$ cat src/rtl/sync_fifo_gen_pkg.sv
// Shared constants and helpers for the synchronous FIFO: default sizing,
// read-mode encodings and a constant-evaluable ceiling log2.
package sync_fifo_gen_pkg;

   localparam int unsigned DEF_DATA_WIDTH = 32'd8;
   localparam int unsigned DEF_FIFO_DEPTH = 32'd8;

   // Read-mode encodings for the FWFT parameter
   localparam int unsigned FWFT_OFF = 32'd0;   // registered read, one-cycle latency
   localparam int unsigned FWFT_ON  = 32'd1;   // head entry always presented

   // Smallest r such that 2**r >= value (clog2(1) = 0)
   function automatic int unsigned clog2(input int unsigned value);
      int unsigned res;
      res = 32'd0;
      for (int unsigned i = 32'd0; i < 32'd32; i++) begin
         if ((32'd1 << i) < value) begin
            res = i + 32'd1;
         end
      end
      return res;
   endfunction

endpackage

$ cat src/rtl/sync_fifo_gen_if.sv
// FIFO request/response bundle. The slave modport is the FIFO side,
// the master modport is the user driving writes and reads.
interface sync_fifo_gen_if
   import sync_fifo_gen_pkg::*;
#(
   parameter int unsigned DATA_WIDTH = DEF_DATA_WIDTH,
   parameter int unsigned FIFO_DEPTH = DEF_FIFO_DEPTH
);
   localparam int unsigned CNT_WIDTH = clog2(FIFO_DEPTH + 32'd1);

   logic                  w_inc;
   logic [DATA_WIDTH-1:0] wr_data;
   logic                  r_inc;
   logic                  clr_err;
   logic [DATA_WIDTH-1:0] rd_data;
   logic                  rd_valid;
   logic                  full;
   logic                  empty;
   logic                  almost_full;
   logic                  almost_empty;
   logic [CNT_WIDTH-1:0]  fill_level;
   logic                  overflow;
   logic                  underflow;

   modport slave (
      input  w_inc, wr_data, r_inc, clr_err,
      output rd_data, rd_valid, full, empty, almost_full, almost_empty,
             fill_level, overflow, underflow
   );

   modport master (
      output w_inc, wr_data, r_inc, clr_err,
      input  rd_data, rd_valid, full, empty, almost_full, almost_empty,
             fill_level, overflow, underflow
   );

endinterface

$ cat src/rtl/sync_fifo_mem.sv
// FIFO storage: one synchronous write port, one combinational read port.
// Contents are deliberately not reset; occupancy is tracked by the control logic.
module sync_fifo_mem #(
   parameter int unsigned DATA_WIDTH = 32'd8,
   parameter int unsigned DEPTH      = 32'd8,
   parameter int unsigned ADDR_WIDTH = 32'd3
) (
   input  logic                  clk_i,
   input  logic                  we_i,
   input  logic [ADDR_WIDTH-1:0] waddr_i,
   input  logic [DATA_WIDTH-1:0] wdata_i,
   input  logic [ADDR_WIDTH-1:0] raddr_i,
   output logic [DATA_WIDTH-1:0] rdata_o
);

   logic [DATA_WIDTH-1:0] mem_q [DEPTH];

   // Store write data at the write address when enabled
   always_ff @(posedge clk_i) begin
      if (we_i) begin
         mem_q[waddr_i] <= wdata_i;
      end
   end

   assign rdata_o = mem_q[raddr_i];

endmodule

$ cat src/rtl/sync_fifo_gen.sv
// Synchronous FIFO with arbitrary depth, registered status flags, sticky
// overflow/underflow errors and selectable registered or first-word-fall-through read.
module sync_fifo_gen
   import sync_fifo_gen_pkg::*;
#(
   parameter int unsigned DATA_WIDTH = DEF_DATA_WIDTH,
   parameter int unsigned FIFO_DEPTH = DEF_FIFO_DEPTH,
   parameter int unsigned AF_THRESH  = FIFO_DEPTH - 32'd2,
   parameter int unsigned AE_THRESH  = 32'd2,
   parameter int unsigned FWFT       = FWFT_OFF
) (
   input  logic             clk_i,
   input  logic             rst_i,
   sync_fifo_gen_if.slave   fifo_if
);

   localparam int unsigned PTR_WIDTH = clog2(FIFO_DEPTH);
   localparam int unsigned CNT_WIDTH = clog2(FIFO_DEPTH + 32'd1);
   localparam logic [PTR_WIDTH-1:0] LAST_PTR  = PTR_WIDTH'(FIFO_DEPTH - 32'd1);
   localparam logic [CNT_WIDTH-1:0] FULL_LVL  = CNT_WIDTH'(FIFO_DEPTH);
   localparam logic [CNT_WIDTH-1:0] AF_LVL    = CNT_WIDTH'(AF_THRESH);
   localparam logic [CNT_WIDTH-1:0] AE_LVL    = CNT_WIDTH'(AE_THRESH);

   logic [PTR_WIDTH-1:0]  wr_ptr_q, wr_ptr_d;
   logic [PTR_WIDTH-1:0]  rd_ptr_q, rd_ptr_d;
   logic [CNT_WIDTH-1:0]  level_q, level_d;
   logic                  full_q, empty_q, afull_q, aempty_q;
   logic                  ovf_q, ovf_d, udf_q, udf_d;
   logic [DATA_WIDTH-1:0] rd_data_q, rd_data_d;
   logic                  rd_valid_q, rd_valid_d;

   logic                  wr_acc_s, rd_acc_s, mem_we_s, bypass_s;
   logic [PTR_WIDTH-1:0]  mem_raddr_s;
   logic [DATA_WIDTH-1:0] mem_rdata_s;

   // Acceptance looks only at registered flags, so a same-cycle pop never frees a full FIFO
   assign wr_acc_s = fifo_if.w_inc & ~full_q;
   assign rd_acc_s = fifo_if.r_inc & ~empty_q;
   assign mem_we_s = wr_acc_s & ~rst_i;

   // In FWFT mode the read port looks ahead to the next head so the output register can load it
   assign mem_raddr_s = (FWFT == FWFT_ON) ? rd_ptr_d : rd_ptr_q;

   sync_fifo_mem #(
      .DATA_WIDTH (DATA_WIDTH),
      .DEPTH      (FIFO_DEPTH),
      .ADDR_WIDTH (PTR_WIDTH)
   ) u_mem (
      .clk_i   (clk_i),
      .we_i    (mem_we_s),
      .waddr_i (wr_ptr_q),
      .wdata_i (fifo_if.wr_data),
      .raddr_i (mem_raddr_s),
      .rdata_o (mem_rdata_s)
   );

   // Next-state for pointers, level and sticky errors
   always_comb begin
      wr_ptr_d = wr_ptr_q;
      rd_ptr_d = rd_ptr_q;
      level_d  = level_q;

      if (wr_acc_s) begin
         wr_ptr_d = (wr_ptr_q == LAST_PTR) ? {PTR_WIDTH{1'b0}} : wr_ptr_q + PTR_WIDTH'(1);
      end else begin
         wr_ptr_d = wr_ptr_q;
      end

      if (rd_acc_s) begin
         rd_ptr_d = (rd_ptr_q == LAST_PTR) ? {PTR_WIDTH{1'b0}} : rd_ptr_q + PTR_WIDTH'(1);
      end else begin
         rd_ptr_d = rd_ptr_q;
      end

      case ({wr_acc_s, rd_acc_s})
         2'b10:   level_d = level_q + CNT_WIDTH'(1);
         2'b01:   level_d = level_q - CNT_WIDTH'(1);
         default: level_d = level_q;
      endcase

      // A new error event outranks a simultaneous clear
      ovf_d = (fifo_if.w_inc & full_q)  | (ovf_q & ~fifo_if.clr_err);
      udf_d = (fifo_if.r_inc & empty_q) | (udf_q & ~fifo_if.clr_err);
   end

   // Next-state for the read data/valid output registers
   always_comb begin
      rd_data_d  = rd_data_q;
      rd_valid_d = 1'b0;
      // The next head is the word being written now when nothing else will remain
      bypass_s   = wr_acc_s &&
                   ((level_q == {CNT_WIDTH{1'b0}}) ||
                    ((level_q == CNT_WIDTH'(1)) && rd_acc_s));

      if (FWFT == FWFT_ON) begin
         if (level_d == {CNT_WIDTH{1'b0}}) begin
            rd_data_d  = rd_data_q;
            rd_valid_d = 1'b0;
         end else if (bypass_s) begin
            rd_data_d  = fifo_if.wr_data;
            rd_valid_d = 1'b1;
         end else begin
            rd_data_d  = mem_rdata_s;
            rd_valid_d = 1'b1;
         end
      end else begin
         if (rd_acc_s) begin
            rd_data_d  = mem_rdata_s;
            rd_valid_d = 1'b1;
         end else begin
            rd_data_d  = rd_data_q;
            rd_valid_d = 1'b0;
         end
      end
   end

   // State, flag and output registers; reset discards contents by clearing the bookkeeping
   always_ff @(posedge clk_i) begin
      if (rst_i) begin
         wr_ptr_q   <= {PTR_WIDTH{1'b0}};
         rd_ptr_q   <= {PTR_WIDTH{1'b0}};
         level_q    <= {CNT_WIDTH{1'b0}};
         full_q     <= 1'b0;
         empty_q    <= 1'b1;
         afull_q    <= 1'b0;
         aempty_q   <= 1'b1;
         ovf_q      <= 1'b0;
         udf_q      <= 1'b0;
         rd_data_q  <= {DATA_WIDTH{1'b0}};
         rd_valid_q <= 1'b0;
      end else begin
         wr_ptr_q   <= wr_ptr_d;
         rd_ptr_q   <= rd_ptr_d;
         level_q    <= level_d;
         full_q     <= (level_d == FULL_LVL);
         empty_q    <= (level_d == {CNT_WIDTH{1'b0}});
         afull_q    <= (level_d >= AF_LVL);
         aempty_q   <= (level_d <= AE_LVL);
         ovf_q      <= ovf_d;
         udf_q      <= udf_d;
         rd_data_q  <= rd_data_d;
         rd_valid_q <= rd_valid_d;
      end
   end

   assign fifo_if.rd_data      = rd_data_q;
   assign fifo_if.rd_valid     = rd_valid_q;
   assign fifo_if.full         = full_q;
   assign fifo_if.empty        = empty_q;
   assign fifo_if.almost_full  = afull_q;
   assign fifo_if.almost_empty = aempty_q;
   assign fifo_if.fill_level   = level_q;
   assign fifo_if.overflow     = ovf_q;
   assign fifo_if.underflow    = udf_q;

endmodule

$ cat src/flat_wrapper.sv
// flat-port wrapper written by rule: the top's interface ports become plain ports
module sync_fifo_gen_flat import sync_fifo_gen_pkg::*;
#(
   parameter int unsigned DATA_WIDTH = DEF_DATA_WIDTH,
   parameter int unsigned FIFO_DEPTH = DEF_FIFO_DEPTH,
   parameter int unsigned AF_THRESH  = FIFO_DEPTH - 32'd2,
   parameter int unsigned AE_THRESH  = 32'd2,
   parameter int unsigned FWFT       = FWFT_OFF
)
  (clk_i, rst_i, fifo_if_w_inc, fifo_if_wr_data, fifo_if_r_inc, fifo_if_clr_err, fifo_if_rd_data, fifo_if_rd_valid, fifo_if_full, fifo_if_empty, fifo_if_almost_full, fifo_if_almost_empty, fifo_if_fill_level, fifo_if_overflow, fifo_if_underflow);
  sync_fifo_gen_if #(.DATA_WIDTH(DATA_WIDTH), .FIFO_DEPTH(FIFO_DEPTH)) fifo_if_i ();
  input  logic clk_i;
  input  logic rst_i;
  input wire logic [$bits(fifo_if_i.w_inc)-1:0] fifo_if_w_inc;
  input wire logic [$bits(fifo_if_i.wr_data)-1:0] fifo_if_wr_data;
  input wire logic [$bits(fifo_if_i.r_inc)-1:0] fifo_if_r_inc;
  input wire logic [$bits(fifo_if_i.clr_err)-1:0] fifo_if_clr_err;
  output wire logic [$bits(fifo_if_i.rd_data)-1:0] fifo_if_rd_data;
  output wire logic [$bits(fifo_if_i.rd_valid)-1:0] fifo_if_rd_valid;
  output wire logic [$bits(fifo_if_i.full)-1:0] fifo_if_full;
  output wire logic [$bits(fifo_if_i.empty)-1:0] fifo_if_empty;
  output wire logic [$bits(fifo_if_i.almost_full)-1:0] fifo_if_almost_full;
  output wire logic [$bits(fifo_if_i.almost_empty)-1:0] fifo_if_almost_empty;
  output wire logic [$bits(fifo_if_i.fill_level)-1:0] fifo_if_fill_level;
  output wire logic [$bits(fifo_if_i.overflow)-1:0] fifo_if_overflow;
  output wire logic [$bits(fifo_if_i.underflow)-1:0] fifo_if_underflow;
  assign fifo_if_i.w_inc = fifo_if_w_inc;
  assign fifo_if_i.wr_data = fifo_if_wr_data;
  assign fifo_if_i.r_inc = fifo_if_r_inc;
  assign fifo_if_i.clr_err = fifo_if_clr_err;
  assign fifo_if_rd_data = fifo_if_i.rd_data;
  assign fifo_if_rd_valid = fifo_if_i.rd_valid;
  assign fifo_if_full = fifo_if_i.full;
  assign fifo_if_empty = fifo_if_i.empty;
  assign fifo_if_almost_full = fifo_if_i.almost_full;
  assign fifo_if_almost_empty = fifo_if_i.almost_empty;
  assign fifo_if_fill_level = fifo_if_i.fill_level;
  assign fifo_if_overflow = fifo_if_i.overflow;
  assign fifo_if_underflow = fifo_if_i.underflow;
  sync_fifo_gen #(.DATA_WIDTH(DATA_WIDTH), .FIFO_DEPTH(FIFO_DEPTH), .AF_THRESH(AF_THRESH), .AE_THRESH(AE_THRESH), .FWFT(FWFT)) u_core (.clk_i(clk_i), .rst_i(rst_i), .fifo_if(fifo_if_i));
endmodule
$ cat config.mk
export PLATFORM = ihp-sg13g2
export DESIGN_NAME = sync_fifo_gen_flat
export DESIGN_NICKNAME = d
export VERILOG_FILES = /design/src/rtl/sync_fifo_gen_pkg.sv /design/src/rtl/sync_fifo_gen_if.sv /design/src/rtl/sync_fifo_mem.sv /design/src/rtl/sync_fifo_gen.sv /design/src/flat_wrapper.sv
export SDC_FILE = /design/constraint.sdc
export NUM_CORES = 1
export LEC_CHECK = 0
export ABC_AREA = 1
export BUFFER_PORTS_ARGS = -buffer_cell sg13g2_buf_4
export CAP_MARGIN = 0
export CORE_ASPECT_RATIO = 0.6
export CORE_MARGIN = 24
export CORE_UTILIZATION = 40
export CTS_BUF_LIST = sg13g2_buf_2
export DETAILED_ROUTE_END_ITERATION = 16
export PLACE_DENSITY = 0.62
export SYNTH_ARGS = -nofsm -noshare
export SYNTH_HDL_FRONTEND = slang
export SYNTH_SLANG_ARGS = --single-unit
$ cat constraint.sdc
create_clock -name clk_i -period 1.3 [get_ports clk_i]
set_clock_uncertainty 0.2 [all_clocks]
set_input_delay 0.195 -clock clk_i [delete_from_list [all_inputs] [get_ports clk_i]]
set_output_delay 0.195 -clock clk_i [all_outputs]
set_load 0.1 [all_outputs]
==> impl_metrics.tcl, run 1 <==
set metrics [dict create \
    clock_latency_ps 340 \
    violations "max-fanout violations, negative setup slack" \
    n_antenna_cell 0 \
    ios 32 \
    gp_congestion 0.482 \
    slowest_delay_ps 210 \
    synth_xor_area_share_pct 0.574 \
    stdcell_count 676 \
    drc 0 \
    crit_family "simple AND/OR/NAND/NOR gates" \
    synth.area.top_cells "dfrbpq_1 (57%), nand2_1 (9.3%), o21ai_1 (7.8%), nand3_1 (5.9%), nand2b_1 (3.9%)" \
    initial_core_util_pct 41.9 \
    first_iter_violations 218 \
    antenna_found_initial 0 \
    post-dp-hpwl_um 11800 \
    regArea_um2 4370 \
    hp-start "fifo_if_w_inc" \
    yosys_warnings 1 \
    final_max_slew_viol_count 0 \
    min-delay-path-class "in -> reg" \
    ir_drop_mv 11.2 \
    grt_setup_unrepaired "true" \
    hold_viol 0 \
    vias 3626 \
    p_per_area_nw_per_um2 680 \
    synthMuxAreaShare_pct 0 \
    grt_pass1_wl_um 24500 \
    r2r_start "u_core.fifo_if.full$_SDFF_PP0_" \
    root_buffer "buf_2" \
    synth-seq-cells 89 \
    postRouteAntennaNets 0 \
    fp.dieH_um 155 \
    fill_cells 1014 \
    htreeDepth 4 \
    area_delta_synth_final_pct 28.6 \
    tightestPinTransition_ps 214 \
    crit_slowest_cell "dfrbpq_2" \
    cts_buffer_depth 2 \
    netlist.area_leader.share_pct 57.5 \
    worstPathRequired_ps 1330 \
    port_buffers 31 \
    yosysTopAreaCell "dfrbpq_1" \
    syn_avg_cell_area_um2 16.2 \
    multi_input_area_um2 2850 \
    timing.final.crit_share_pct 105 \
    dp_cells 628 \
    drv_fanout 1 \
    power_mw 6.63 \
    wl_per_cell_um 22.9 \
    coreArea_um2 18100 \
    ys_types 27 \
    setup.worst_path.start "u_core.fifo_if.full$_SDFF_PP0_" \
    outcome "finished, violations left" \
    seq_area_frac_synth_pct 57.5 \
    postSynthCellCount 467 \
    critical_path_class "reg -> reg" \
    maxCapViolCount 0 \
    synth-compound-area-share_pct 11.5 \
    via_per_inst 5.36 \
    syn_area_um2 7590 \
    fp.dieW_um 226 \
    overflow 0 \
    grt_max_degree 17 \
    fin_crit_ps 1370 \
    cts_tree "done" \
    wl_um 15500 \
    synth_comb_area_leader "simple AND/OR/NAND/NOR gates" \
    crit_chain "inv_2, nand2_2, inv_1, nand2_2, nor2b_1, nor2b_2, nor2b_2, nor2b_2, nor2_2, nor2_2, inv_2, nor2_2" \
    setup_ws_ps -69.6 \
    path_max_fanout 5 \
    setup_viol 6 \
    endpoint_kind "register" \
    track_usage_pct 6.12 \
    nWellTaps 0 \
    drive_gt1_share_pct 17.6 \
    slew_headroom_pct 91.5 \
    p_leak_nw 575 \
    cts_buffers 17 \
    numClockSinks 89 \
    die_area_um2 34900 \
    firstDrtPassIters 4 \
    clk_pin_slew_ps 70 \
    path_buf_inv 3 \
    synth-simple-area-share_pct 25.1 \
    cp.arrival_ps 1400 \
    num-nets-final 684 \
    rows 27 \
    crit_path_start_kind "register" \
    fmax_ghz 0.730 \
    hold-worst-slack_ps 95.1 \
    grt_pass1_vias 3734 \
]
power by group:
part / switching (mW) / total (mW) / internal, mW
Clock: 0.585 / 0.857 / 0.272
Sequential: 0.162 / 4.40 / 4.24
Combinational: 0.846 / 1.38 / 0.534
Total: 1.59 / 6.63 / 5.04
stage by stage:
stage	utilization, %	cell area (um^2)	worst slack [ps]	TNS [ps]
finish	53.8	9750	-69.6	-254
global route	53.8	9750	-147	-2620
CTS	53.2	9640	-25.0	-60.9
detailed placement	50.6	9170	-107	-1390
global placement	50.6	9170	-64.4	-695
floorplan	-	8230	-134	-1730
Yosys cell counts, drive strengths merged:
cell      n
nand2   101
dfrbpq   89
o21ai    65
nand3    49
nand2b   33
inv      28
buf      26
a21oi    23
nor2     22
nor3      9
a22oi     6
nor2b     6
nand4     3
xnor2     3
and2      1
and3      1
nor4      1
tiehi     1
cell usage in the layout (no fill, tap or decap), types with 2 or more instances in the layout:
| cell type | n |
|---|---|
| a21oi_1 | 22 |
| a22oi_1 | 6 |
| buf_1 | 40 |
| buf_2 | 31 |
| buf_4 | 45 |
| buf_8 | 10 |
| dfrbpq_1 | 85 |
| dfrbpq_2 | 4 |
| dlygate4sd3_1 | 14 |
| inv_1 | 30 |
| inv_2 | 5 |
| nand2_1 | 94 |
| nand2_2 | 7 |
| nand2b_1 | 33 |
| nand3_1 | 49 |
| nand4_1 | 3 |
| nor2_1 | 14 |
| nor2_2 | 8 |
| nor2b_1 | 2 |
| nor2b_2 | 4 |
| nor3_1 | 6 |
| nor3_2 | 3 |
| o21ai_1 | 65 |
| tiehi | 89 |
| xnor2_1 | 3 |
metal layers:
layer,global-route usage (%),routed length [um]
Metal2,13.9,7810
Metal3,10.8,7410
Metal4,0.0634,287
Metal5,0,0
cells by family after synthesis:
kind of cell / count (synthesis)
AOI/OAI and AO/OA: 94
xor gates and xnor gates: 3
buffers and inverters: 54
DFF: 89
other: 1
and+or+nand+nor: 226
repair_timing:
| item | in CTS | in global routing |
|---|---|---|
| hold buffers | 14 | 0 |
| hold endpoints to repair | 80 | 0 |
| endpoints found under the setup margin | 20 | 66 |
| pin swaps | 2 | 9 |
| resized for setup | 3 | 15 |
| setup buffers | 4 | 6 |
registers in the layout, summed over array words and instances (netlist names):
| signal | cells |
|---|---|
| u_core.fifo_if.almost_empty | 1 |
| u_core.fifo_if.almost_full | 1 |
| u_core.fifo_if.empty | 1 |
| u_core.fifo_if.fill_level | 4 |
| u_core.fifo_if.full | 1 |
| u_core.fifo_if.overflow | 1 |
| u_core.fifo_if.rd_data | 8 |
| u_core.fifo_if.rd_valid | 1 |
| u_core.fifo_if.underflow | 1 |
| u_core.mem_raddr_s | 3 |
| u_core.u_mem.mem_q | 64 |
| u_core.wr_ptr_q | 3 |
area by class of cell:
class                           count  share of cell area [%]
Clock inverter                      7                   0.391
Clock buffer                       17                    1.58
Inverter                           28                    1.66
Tie cell                           89                    6.62
Timing Repair Buffer              123                    15.7
Multi-Input combinational cell    323                    29.2
Sequential cell                    89                    44.8
final timing paths:
| kind | end | slack [ps] | cells past startpoint |
|---|---|---|---|
| min | u_core.u_mem.mem_q[2][2]$_DFFE_PP_ | 100 | 6 |
| max reg2reg | u_core.fifo_if.full$_SDFF_PP0_ | -70 | 12 |
| min reg2reg | u_core.u_mem.mem_q[5][3]$_DFFE_PP_ | 100 | 2 |
| max | u_core.fifo_if.full$_SDFF_PP0_ | -70 | 12 |
worst reg2reg max path, delay by kind of cell (launching register included):
family | cells | stage delay [ps]
buffers and inverters | 3 | 150
and+or+nand+nor | 9 | 700
DFF | 1 | 210
Note: power is estimated with default switching activity, not from simulation.
==> inputs of run 2 (changes only) <==
GPL_TIMING_DRIVEN = 0   (was unset)
PLACE_DENSITY = unset   (was 0.62)
RECOVER_POWER = 100   (was unset)
==> run 2 against run 1 <==
First-iteration DRC count up 9.6%. Register-to-register slack worse by 110 ps. The flow still finishes with violations (max-fanout violations, negative setup slack). Count of clock-buffer cells in the layout up 8. Power up 5.6%. Core utilization up 5.8 points. Critical path depth down 2. Die area unchanged. Non-clock buffer count up 31. Combinational power up 15%.
==> impl_metrics.tcl, run 2 (synthesis results as in run 1) <==
set metrics [dict create \
    critical_path_class "reg -> reg" \
    cts_buffers 17 \
    min-delay-path-class "in -> reg" \
    gp_congestion 0.485 \
    fp.dieH_um 155 \
    p_leak_nw 536 \
    endpoint_kind "register" \
    grt_pass1_wl_um 27100 \
    clockPowerShare_pct 14.6 \
    worstPathRequired_ps 1310 \
    final_cell_area_um2 10800 \
    num-nets-final 715 \
    nWellTaps 0 \
    critPathCapture "u_core.u_mem.mem_q[0][6]$_DFFE_PP_" \
    setup_viol 75 \
    n_antenna_cell 0 \
    largest_reg_flops 64 \
    antenna_found_initial 0 \
    cts_tree "done" \
    maxCapViolCount 0 \
    track_usage_pct 6.92 \
    outcome "finished, violations left" \
    p_per_area_nw_per_um2 648 \
    r2r_start "u_core.fifo_if.full$_SDFF_PP0_" \
    most-common-layout-cells "tiehi (89), nand2_1 (86), dfrbpq_1 (83), o21ai_1 (65), buf_1 (52)" \
    ios 32 \
    hold_depth 7 \
    slew_headroom_pct 90.2 \
    firstDrtPassIters 4 \
    wl_um 18400 \
    htreeDepth 4 \
    rows 27 \
    grt_pass1_vias 3880 \
    tightestPinTransition_ps 245 \
    tns_ps -7310 \
    p_sw_share_pct 24.4 \
    clk_pin_slew_ps 80 \
    combPwrFrac_pct 22.7 \
    fin_crit_ps 1480 \
    post-dp-hpwl_um 12800 \
    seq_power_share_pct 62.6 \
    cp.arrival_ps 1490 \
    die_area_um2 34900 \
    top_register "u_core.u_mem.mem_q" \
    numClockSinks 89 \
    cts_buffer_depth 2 \
    clock_latency_ps 340 \
    setup_ws_ps -176 \
    fin_util_pct 59.6 \
    postRouteAntennaNets 0 \
    fp.dieW_um 226 \
    crit_path_start_kind "register" \
    first_iter_violations 239 \
    fill_cells 942 \
    final_common_cell "tiehi" \
    via_per_inst 5.42 \
    timing.rr.end "u_core.u_mem.mem_q[0][6]$_DFFE_PP_" \
    drive_gt1_share_pct 22.4 \
    area_delta_synth_final_pct 42.5 \
    path_max_fanout 8 \
    violations "max-fanout violations, negative setup slack" \
    vias 3872 \
    root_buffer "buf_2" \
    wl_per_cell_um 25.8 \
    p_int_mw 5.30 \
    hold_viol 0 \
    hold-worst-slack_ps 65.9 \
    drv_fanout 1 \
    timing.final.crit_share_pct 114 \
    final_max_slew_viol_count 0 \
    r2r.worst_path.cells 10 \
    grt_max_degree 17 \
    drc 0 \
    ir_drop_mv 11.1 \
    initial_core_util_pct 41.9 \
    overflow 0 \
    reg2reg_slack_ps -180 \
    placed_area_um2 8820 \
    fmax_ghz 0.678 \
    p_sw_mw 1.71 \
    setup.worst_path.start "u_core.fifo_if.full$_SDFF_PP0_" \
    coreArea_um2 18100 \
    port_buffers 31 \
    hp-start "fifo_if_r_inc" \
    grt_setup_unrepaired "true" \
]
[run 2: changes by cell type in the layout (fill, tap and decap cells not counted), moves of 2 or more]
cell      delta
inv_1        -2
nand2_2      +8
nand2_1      -8
buf_16      +15
buf_4        -6
buf_2        +9
inv_4        +2
buf_8       +10
dfrbpq_2     +2
dfrbpq_1     -2
buf_1       +12
[run 2: worst min-delay path by stage]
| stage | to | slack [ps] |
|---|---|---|
| after floorplan | u_core.u_mem.mem_q[4][6]$_DFFE_PP_ | 70 |
| after global placement | u_core.u_mem.mem_q[5][3]$_DFFE_PP_ | 80 |
| after detailed placement | u_core.u_mem.mem_q[0][2]$_DFFE_PP_ | 80 |
| after CTS | u_core.u_mem.mem_q[7][2]$_DFFE_PP_ | 10 |
| after global routing | u_core.fifo_if.rd_data[6]$_SDFFE_PP0P_ | 20 |
| final | u_core.fifo_if.rd_data[6]$_SDFFE_PP0P_ | 70 |
[run 2: power groups by stage]
| stage | Combinational (mW) | Clock, mW | Sequential, mW |
|---|---|---|---|
| finish | 1.59 | 1.02 | 4.39 |
| global route | 1.72 | 1.16 | 4.41 |
| CTS | 1.45 | 1.05 | 4.38 |
| detailed placement | 1.25 | 0 | 4.46 |
| global placement | 1.21 | 0 | 4.45 |
| floorplan | 0.617 | 0 | 4.72 |
[run 2: metal layers]
metal   track usage, %  wire length, um
Metal2            14.5             8520
Metal3            13.0             9180
Metal4          0.0507              592
Metal5           0.237              143
[run 2: final cells by class]
type                            instances  area (um^2)  share of cell area (%)
Timing Repair Buffer                  129         1940                    18.0
Tie cell                               89          646                    5.98
Clock inverter                          7         38.1                   0.353
Multi-Input combinational cell        323         2880                    26.7
Clock buffer                           25          227                    2.10
Buffer                                 25          501                    4.63
Inverter                               28          200                    1.85
Sequential cell                        89         4370                    40.4
[run 2: critical path, stage by stage (launching register included)]
cell	delay, ps
dfrbpq_2	200
inv_2	30
nand2_2	100
buf_1	100
nor2_2	70
buf_1	90
nand4_1	170
buf_4	150
buf_8	90
buf_16	80
o21ai_1	80
[run 2: stage by stage]
| stage | setup WS (ps) | power [mW] | instances |
|---|---|---|---|
| final | -176 | 7.00 | 715 |
| after CTS | -151 | 6.88 | 688 |
| after global routing | -275 | 7.29 | 715 |
| after detailed placement | -521 | 5.71 | 605 |
| after floorplan | -134 | 5.34 | 555 |
| after global placement | -295 | 5.66 | 586 |
[run 2: what timing repair did]
item / CTS / global route
resized for setup: 105 / 42
hold buffers: 12 / 1
setup buffers: 42 / 28
setup endpoints to repair: 81 / 84
hold endpoints to repair: 47 / 1
pin swaps: 19 / 23
